--- src/rtl/pcap_dma_writer.sv ---
// pcap_dma_writer: drains the framed PCAP sample stream into host buffers through an AXI write master.
// Define PCAP_DMA_TIMEOUT_EN to build the idle-flush timeout (flag[2]); otherwise timeout_i is ignored.
module pcap_dma_writer #(
  parameter int BURST_LEN  = 16,
  parameter int ADDR_DEPTH = 32,
  parameter int FIFO_DEPTH = 32
) (
  input  logic        clk_i,
  input  logic        reset_n_i,
  input  logic        enable_i,
  input  logic        abort_i,
  input  logic [31:0] sample_data_i,
  input  logic        sample_valid_i,
  output logic        sample_ready_o,
  input  logic        last_i,
  input  logic [31:0] dma_addr_i,
  input  logic        dma_addr_wstb_i,
  input  logic [15:0] block_size_i,
  input  logic [31:0] timeout_i,
  input  logic        irq_ack_i,
  output logic [31:0] m_awaddr_o,
  output logic [7:0]  m_awlen_o,
  output logic        m_awvalid_o,
  input  logic        m_awready_i,
  output logic [31:0] m_wdata_o,
  output logic        m_wlast_o,
  output logic        m_wvalid_o,
  input  logic        m_wready_i,
  input  logic [1:0]  m_bresp_i,
  input  logic        m_bvalid_i,
  output logic        m_bready_o,
  output logic        irq_o,
  output logic [31:0] irq_status_o,
  output logic        busy_o
);
  localparam int FAW = $clog2(FIFO_DEPTH);
  localparam int FCW = FAW + 1;
  localparam int AAW = $clog2(ADDR_DEPTH);
  localparam int ACW = AAW + 1;
  localparam logic [FAW:0] C_FIFO_FULL = FIFO_DEPTH[FAW:0];
  localparam logic [FAW:0] C_BURST     = BURST_LEN[FAW:0];
  localparam logic [AAW:0] C_AQ_FULL   = ADDR_DEPTH[AAW:0];
  localparam logic [7:0]   C_BURST8    = BURST_LEN[7:0];

  typedef enum logic [2:0] {
    S_IDLE, S_NEXTBUF, S_COLLECT, S_AW, S_W, S_B, S_IRQ, S_DONE
  } state_t;

  state_t       r_state;
  logic [31:0]  r_fifo_mem [FIFO_DEPTH];
  logic [FAW-1:0] r_fifo_wr, r_fifo_rd;
  logic [FAW:0] r_fifo_cnt;
  logic [31:0]  r_aq_mem [ADDR_DEPTH];
  logic [AAW-1:0] r_aq_wr, r_aq_rd;
  logic [AAW:0] r_aq_cnt;
  logic [31:0]  r_cur_addr, r_awaddr, r_wdata, r_irq_status;
  logic [15:0]  r_buf_words;
  logic [7:0]   r_len, r_beat, r_awlen;
  logic [4:0]   r_flags;
  logic         r_last_seen, r_abort, r_enable_d, r_busy, r_irq;
  logic         r_awvalid, r_wvalid, r_wlast, r_bready;

  logic         w_fifo_push, w_fifo_pop, w_fifo_flush;
  logic         w_aq_push, w_aq_pop, w_aq_flush;
  logic         w_abort, w_flush_abort, w_timeout;
  logic [15:0]  w_words_next;

  assign sample_ready_o = r_busy && (r_fifo_cnt != C_FIFO_FULL);
  assign w_fifo_push    = sample_valid_i && sample_ready_o;
  // Only the AW handshake and non-final W beats pop, so a burst pops exactly len words.
  assign w_fifo_pop     = (r_state == S_AW && m_awready_i) ||
                          (r_state == S_W && m_wready_i && r_beat != r_len);
  assign w_abort        = r_abort || abort_i;
  assign w_flush_abort  = w_abort && (r_state == S_NEXTBUF || r_state == S_COLLECT ||
                                      (r_state == S_B && m_bvalid_i));
  assign w_fifo_flush   = w_flush_abort || r_state == S_DONE;
  assign w_aq_flush     = w_flush_abort || (r_state == S_DONE && r_abort);
  assign w_aq_pop       = r_state == S_NEXTBUF && !w_abort && r_aq_cnt != '0;
  assign w_aq_push      = dma_addr_wstb_i && (r_aq_cnt != C_AQ_FULL || w_aq_pop);
  assign w_words_next   = r_buf_words + {8'h00, r_len};

`ifdef PCAP_DMA_TIMEOUT_EN
  logic [31:0] r_to_cnt;
  always_ff @(posedge clk_i or negedge reset_n_i) begin
    if (!reset_n_i)
      r_to_cnt <= '0;
    else if (r_state != S_COLLECT || w_fifo_push || r_fifo_cnt == '0 || r_fifo_cnt >= C_BURST)
      r_to_cnt <= '0;
    else if (!w_timeout)
      r_to_cnt <= r_to_cnt + 32'd1;
  end
  assign w_timeout = (timeout_i != 32'd0) && (r_to_cnt >= timeout_i);
`else
  logic w_unused_timeout;
  assign w_unused_timeout = ^timeout_i;
  assign w_timeout        = 1'b0;
`endif

  always_ff @(posedge clk_i) begin
    if (w_fifo_push) r_fifo_mem[r_fifo_wr] <= sample_data_i;
    if (w_aq_push)   r_aq_mem[r_aq_wr]     <= dma_addr_i;
  end

  always_ff @(posedge clk_i or negedge reset_n_i) begin
    if (!reset_n_i) begin
      r_fifo_wr <= '0; r_fifo_rd <= '0; r_fifo_cnt <= '0;
      r_aq_wr   <= '0; r_aq_rd   <= '0; r_aq_cnt   <= '0;
    end else begin
      if (w_fifo_flush) begin
        r_fifo_wr <= '0; r_fifo_rd <= '0; r_fifo_cnt <= '0;
      end else begin
        if (w_fifo_push) r_fifo_wr <= r_fifo_wr + FAW'(1);
        if (w_fifo_pop)  r_fifo_rd <= r_fifo_rd + FAW'(1);
        case ({w_fifo_push, w_fifo_pop})
          2'b10:   r_fifo_cnt <= r_fifo_cnt + FCW'(1);
          2'b01:   r_fifo_cnt <= r_fifo_cnt - FCW'(1);
          default: r_fifo_cnt <= r_fifo_cnt;
        endcase
      end
      if (w_aq_flush) begin
        r_aq_wr <= '0; r_aq_rd <= '0; r_aq_cnt <= '0;
      end else begin
        if (w_aq_push) r_aq_wr <= r_aq_wr + AAW'(1);
        if (w_aq_pop)  r_aq_rd <= r_aq_rd + AAW'(1);
        case ({w_aq_push, w_aq_pop})
          2'b10:   r_aq_cnt <= r_aq_cnt + ACW'(1);
          2'b01:   r_aq_cnt <= r_aq_cnt - ACW'(1);
          default: r_aq_cnt <= r_aq_cnt;
        endcase
      end
    end
  end

  always_ff @(posedge clk_i or negedge reset_n_i) begin
    if (!reset_n_i) begin
      r_state <= S_IDLE;
      r_cur_addr <= '0; r_awaddr <= '0; r_wdata <= '0; r_irq_status <= '0;
      r_buf_words <= '0; r_len <= '0; r_beat <= '0; r_awlen <= '0; r_flags <= '0;
      r_last_seen <= 1'b0; r_abort <= 1'b0; r_enable_d <= 1'b0; r_busy <= 1'b0;
      r_irq <= 1'b0; r_awvalid <= 1'b0; r_wvalid <= 1'b0; r_wlast <= 1'b0; r_bready <= 1'b0;
    end else begin
      r_enable_d <= enable_i;
      if (w_fifo_push && last_i) r_last_seen <= 1'b1;
      if (abort_i && r_state != S_IDLE) r_abort <= 1'b1;
      case (r_state)
        S_IDLE: if (enable_i && !r_enable_d) begin
          r_buf_words <= '0; r_last_seen <= 1'b0; r_flags <= '0; r_abort <= 1'b0;
          r_busy <= 1'b1; r_state <= S_NEXTBUF;
        end
        S_NEXTBUF:
          if (w_abort) r_state <= S_IRQ;
          else if (r_aq_cnt != '0) begin
            r_cur_addr <= r_aq_mem[r_aq_rd]; r_buf_words <= '0; r_state <= S_COLLECT;
          end else begin
            r_flags[3] <= 1'b1; r_state <= S_IRQ;
          end
        S_COLLECT:
          if (w_abort) r_state <= S_IRQ;
          else if (r_fifo_cnt >= C_BURST) begin
            r_len <= C_BURST8; r_awlen <= C_BURST8 - 8'd1;
            r_awaddr <= r_cur_addr + {14'h0, r_buf_words, 2'b00};
            r_awvalid <= 1'b1; r_state <= S_AW;
          end else if (r_fifo_cnt != '0 && (r_last_seen || w_timeout)) begin
            // Short flush burst: the end of the capture, or an idle timeout
            if (!r_last_seen) r_flags[2] <= 1'b1;
            r_len <= 8'(r_fifo_cnt); r_awlen <= 8'(r_fifo_cnt) - 8'd1;
            r_awaddr <= r_cur_addr + {14'h0, r_buf_words, 2'b00};
            r_awvalid <= 1'b1; r_state <= S_AW;
          end else if (r_last_seen) begin
            r_flags[1] <= 1'b1; r_state <= S_IRQ;
          end
        S_AW: if (m_awready_i) begin
          r_awvalid <= 1'b0; r_wvalid <= 1'b1; r_wdata <= r_fifo_mem[r_fifo_rd];
          r_beat <= 8'd1; r_wlast <= (r_len == 8'd1); r_state <= S_W;
        end
        S_W: if (m_wready_i) begin
          if (r_beat == r_len) begin
            r_wvalid <= 1'b0; r_wlast <= 1'b0; r_bready <= 1'b1; r_state <= S_B;
          end else begin
            r_wdata <= r_fifo_mem[r_fifo_rd]; r_beat <= r_beat + 8'd1;
            r_wlast <= (r_beat + 8'd1 == r_len);
          end
        end
        S_B: if (m_bvalid_i) begin
          r_bready <= 1'b0; r_buf_words <= w_words_next;
          if (m_bresp_i != 2'b00) begin
            r_flags[4] <= 1'b1; r_state <= S_IRQ;
          end else if (w_abort) r_state <= S_IRQ;
          else if (w_words_next == block_size_i) begin
            r_flags[0] <= 1'b1; r_state <= S_IRQ;
          end else if (r_flags[2]) r_state <= S_IRQ;
          else if (r_last_seen && r_fifo_cnt == '0) begin
            r_flags[1] <= 1'b1; r_state <= S_IRQ;
          end else r_state <= S_COLLECT;
        end
        S_IRQ:
          if (!r_irq) begin
            r_irq <= 1'b1;
            r_irq_status <= {8'h00, r_buf_words, 2'b00, w_abort, r_flags};
          end else if (irq_ack_i) begin
            r_irq <= 1'b0; r_irq_status <= '0; r_flags <= '0;
            // Only a full buffer or a timeout flush lets the capture move to the next buffer
            if (!w_abort && !r_last_seen && r_flags[4:3] == 2'b00 && !r_flags[1])
              r_state <= S_NEXTBUF;
            else
              r_state <= S_DONE;
          end
        S_DONE: begin
          r_busy <= 1'b0; r_abort <= 1'b0; r_state <= S_IDLE;
        end
        default: r_state <= S_IDLE;
      endcase
    end
  end

  assign m_awaddr_o   = r_awaddr;
  assign m_awlen_o    = r_awlen;
  assign m_awvalid_o  = r_awvalid;
  assign m_wdata_o    = r_wdata;
  assign m_wlast_o    = r_wlast;
  assign m_wvalid_o   = r_wvalid;
  assign m_bready_o   = r_bready;
  assign irq_o        = r_irq;
  assign irq_status_o = r_irq_status;
  assign busy_o       = r_busy;
endmodule

--- config.mk ---
export PLATFORM = asap7
export DESIGN_NAME = pcap_dma_writer
export DESIGN_NICKNAME = d
export VERILOG_FILES = /design/src/rtl/pcap_dma_writer.sv
export SDC_FILE = /design/constraint.sdc
export NUM_CORES = 2
export LEC_CHECK = 0
export BUFFER_PORTS_ARGS = -buffer_cell BUFx2_ASAP7_75t_R
export CELL_PAD_IN_SITES_DETAIL_PLACEMENT = 1
export CELL_PAD_IN_SITES_GLOBAL_PLACEMENT = 1
export CORE_ASPECT_RATIO = 0.8
export CORE_MARGIN = 1
export CORE_UTILIZATION = 50
export CORNER = TC
export DETAILED_ROUTE_END_ITERATION = 8
export PLACE_DENSITY = 0.78
export SLEW_MARGIN = 20
export SYNTH_ARGS = -nofsm -noshare
export SYNTH_HDL_FRONTEND = slang
export SYNTH_SLANG_ARGS = --single-unit
--- constraint.sdc ---
# times in ps, capacitances in fF
create_clock -name clk_i -period 950 [get_ports clk_i]
set_clock_uncertainty 10 [all_clocks]
set_input_delay 95 -clock clk_i [delete_from_list [all_inputs] [get_ports clk_i]]
set_output_delay 95 -clock clk_i [all_outputs]
set_load 3 [all_outputs]
==> results by group <==
Synth
  – Syn. warnings: 1
  – Syn Area/Cell: 0.125 um^2
  – Synth cell types: 49
  – Synth area leader: DFFHQNx1
  – Synthesized flop and latch total: 2,249
  – Top-area cell type share of the netlist area: 38.5%
  – Area contributors post-synth: DFFHQNx1 (39%), AO21x1 (13%), NOR2x1 (12%)
  – Mapped cell area: 1550 um^2
  – Post-synthesis sequential area ratio: 43.5%
  – Cell count after synthesis: 12,399

STA
  – Fin. Hold Viols: 0
  – Worst-margin pin slew: 302 ps
  – RSZ-0062 raised after global routing: no
  – Final hold slack: 24.9 ps
  – Setup-failing EPs final: 0
  – Final period util: 67.0%
  – Fmax: 1.57 GHz
  – Tmin final: 636 ps
  – Slew Viols, Final: 0
  – Setup_tns: 0 ps
  – Slew HR: 5.61%

Worst setup path
  – Crit-path cells: INVx1 -> AND3x1 -> AO21x1 -> OA21x2 -> NAND2x1 -> OR4x1 -> NOR2x2 -> BUFx6f -> NOR2x1 -> AO21x1
  – CP peak stage delay: 107 ps
  – Cells on worst reg2reg path: 10
  – Worst path depth: 10
  – Crit-path most repeated cell: AO21x1
  – CP Class: flip-flop to flip-flop
  – Critical Path RT: 1038 ps
  – WP buf/inv: 2
  – Crit-path leading delay family: simple AND/OR/NAND/NOR gates
  – CP arrival: 725 ps
  – Crit end category: flip-flop
  – Crit path max fanout: 33
  – Setup crit start kind: flip-flop
  – Critical path's slowest cell: DFFASRHQNx1

CTS
  – Max H-tree Level: 3
  – Root Buffer: BUFx16f
  – Setup bufs post-CTS: 0
  – Clock Tree Buf Depth: 3
  – Post-CTS Hold Buffers: 13
  – Inserted Clock Buffers: 117
  – Worst skew pair latency: 118 ps
  – Clk sink count: 2,249
  – CTS tree: done
  – Reg clk slew, reported paths: 20 ps

Global route
  – Global-route wire length before repair: 56.2 mm
  – Largest net degree at the start of global routing: 124
  – Total track usage: 13.2%
  – Vias in the first global route: 97,267
  – GRT Residual Overflow: 0

Cells and area
  – Share of layout cells above drive strength 1: 17.2%
  – Filler cell count: 20,050
  – Area grow syn2layout: 2.83%
  – Final instance area: 1590 um^2
  – # nets final: 12,083
  – Core Util, Final: 51.6%
  – Total area of sequential cells: 673 um^2
  – # diodes: 0
  – Multi-input logic area: 745 um^2

Drt
  – WL final: 37.9 mm
  – M4 wire length: 4.24 mm
  – Via/cell ratio: 8.48
  – Drc violations: 0
  – Wl on M2: 15.5 mm
  – Via Count: 106,891
  – Initial DRC count: 2,503
  – Routed length per placed instance: 3.01 um
  – WL M3: 17.5 mm
  – Pre-Repair DR Iteration Count: 4
  – DRT antenna net count: 0

Pwr
  – Sw frac: 29.1%
  – LEAKAGE: 1.50 uW
  – Switch Pwr: 2780 uW
  – Worst VDD drop: 2940 uV
  – Sequential share of power: 44.6%
  – Cell Pwr Density: 5980 nW/um^2
  – Combinational Power Share: 29.5%
  – Clk network pwr share: 25.9%
  – Cell-internal power: 6750 uW

Die
  – Ports: 236
  – Overall die width: 64.2 um
  – Placement Rows: 184
  – Initial Util: 50.1%
  – Die height: 51.8 um
  – CORE AREA: 3090 um^2
  – DIE AREA: 3330 um^2

Hold path
  – Hold Crit Class: primary input to flip-flop
  – Cells on Worst Hold Path: 3

Status
  – Status: finished, final reports clean

Place
  – Dpl cell area: 1520 um^2
  – HPWL Detailed: 22.4 mm
  – Final Wtd Congestion: 0.562
  – Input/output buffers: 193

Run
  – Max-cap viol count: 0
-- cells by family (layout without fill, tap and decap cells) --
| group | Yosys count | after routing | share of synthesized area (%) |
|---|---|---|---|
| and+or+nand+nor | 4261 | 4261 | 24.3 |
| AOI/OAI and AO/OA | 3598 | 3598 | 22.6 |
| DFF | 2249 | 2249 | 43.5 |
| buffers and inverters | 2180 | 1619 | 8.47 |
| xor gates and xnor gates | 90 | 90 | 0.934 |
| adders and majority gates | 19 | 19 | 0.189 |
| other | 2 | 211 | 0.00565 |
-- flip-flops by register name, summed over array words and instances, names as in the netlist, 6 cells and up --
register	cells
r_fifo_cnt	6
r_aq_mem	1024
m_wdata_o	32
r_cur_addr	32
r_beat	8
r_fifo_mem	1024
irq_status_o	22
r_aq_cnt	6
m_awaddr_o	32
r_buf_words	16
-- worst register-to-register path, stage delays in order (launching register included) --
cell and delay [ps]:
DFFASRHQNx1 107, INVx1 50, AND3x1 48, AO21x1 27, OA21x2 38, NAND2x1 28
OR4x1 59, NOR2x2 82, BUFx6f 75, NOR2x1 75, AO21x1 27
-- metrics by stage --
step	setup WS, ps	std cells	power [uW]
after floorplan	439	12608	6800
after global placement	339	12356	7050
after detailed placement	333	12356	7110
after CTS	330	12583	9510
after global routing	294	12601	9780
final	314	12601	9520
-- worst paths after layout --
path | from | endpoint | slack [ps]
max | r_state[0] | r_aq_mem[31][23] | 314
max in group asynchronous | reset_n_i | m_wdata_o[27] | 765
max reg2reg | r_state[0] | r_aq_mem[31][23] | 314
min in group asynchronous | reset_n_i | r_len[4] | 30
min | m_bvalid_i | r_buf_words[2] | 25
min reg2reg | r_flags[0] | irq_status_o[0] | 43
-- power groups by stage --
| stage | Clock [uW] | Combinational [uW] | Sequential (uW) |
|---|---|---|---|
| after floorplan | 0 | 2540 | 4260 |
| after CTS | 2480 | 2780 | 4250 |
| after global routing | 2560 | 2940 | 4280 |
| final | 2470 | 2810 | 4250 |
| after detailed placement | 0 | 2770 | 4340 |
| after global placement | 0 | 2720 | 4330 |
-- cells in the final DEF, fill, tap and decap left out, types with 34 or more instances in the layout --
master and n:
NAND2x1 886, XOR2x2 34, BUFx3 83, XNOR2x2 53, DFFASRHQNx1 201, NOR2x2 37, INVx1 1027, OR3x1 596
DFFHQNx1 2048, NOR2x1 2042, AND2x2 273, OA211x2 866, OA21x2 155, OAI21x1 123, AO21x1 2367, BUFx24 135
AND3x1 338, BUFx2 223, TIEHIx1 201, BUFx6f 52
-- routing by layer --
metal | global-route usage (%) | part of all wire (%) | up-vias
M3 | 26.0 | 46 | 5867
M6 | 0 | 0.018 | 0
M2 | 34.7 | 41 | 60993
M1 | - | - | 39618
M4 | 2.50 | 11 | 405
M7 | 0 | 0 | -
M5 | 1.49 | 1.7 | 8
-- cell type report --
cell class              instances  share of cell area, %
repair buffers                368                   2.40
multi-input cells            7968                   46.7
clock inverters                34                  0.259
tie cells                     211                  0.579
inverters                    1037                   2.87
clock buffers                 180                   3.87
well taps                     554                   1.01
flip-flops and latches       2249                   42.3
-- synthesized netlist by cell type, drive strengths merged --
| cell type | n |
|---|---|
| OA31 | 1 |
| OAI22 | 32 |
| OR2 | 29 |
| OA211 | 866 |
| XNOR2 | 56 |
| AND4 | 22 |
| BUF | 1143 |
| AO31 | 5 |
| NAND3 | 3 |
| AO221 | 4 |
| DFFASRHQN | 201 |
| AOI22 | 1 |
| AO211 | 2 |
| INV | 1037 |
| XOR2 | 34 |
| AO32 | 11 |
| OR5 | 9 |
| TIEHI | 1 |
| TIELO | 1 |
| OA222 | 1 |
| AOI211 | 2 |
| OAI21 | 123 |
| DFFHQN | 2048 |
| AOI21 | 13 |
| AO22 | 6 |
| OA21 | 155 |
| NAND2 | 889 |
| NOR2 | 2079 |
| FA | 6 |
| OA22 | 8 |
| OR3 | 597 |
| MAJ | 13 |
| AND2 | 273 |
| AND3 | 339 |
| AND5 | 13 |
| OR4 | 8 |
| AO21 | 2368 |
No activity file was read; power rests on OpenSTA's default activity.
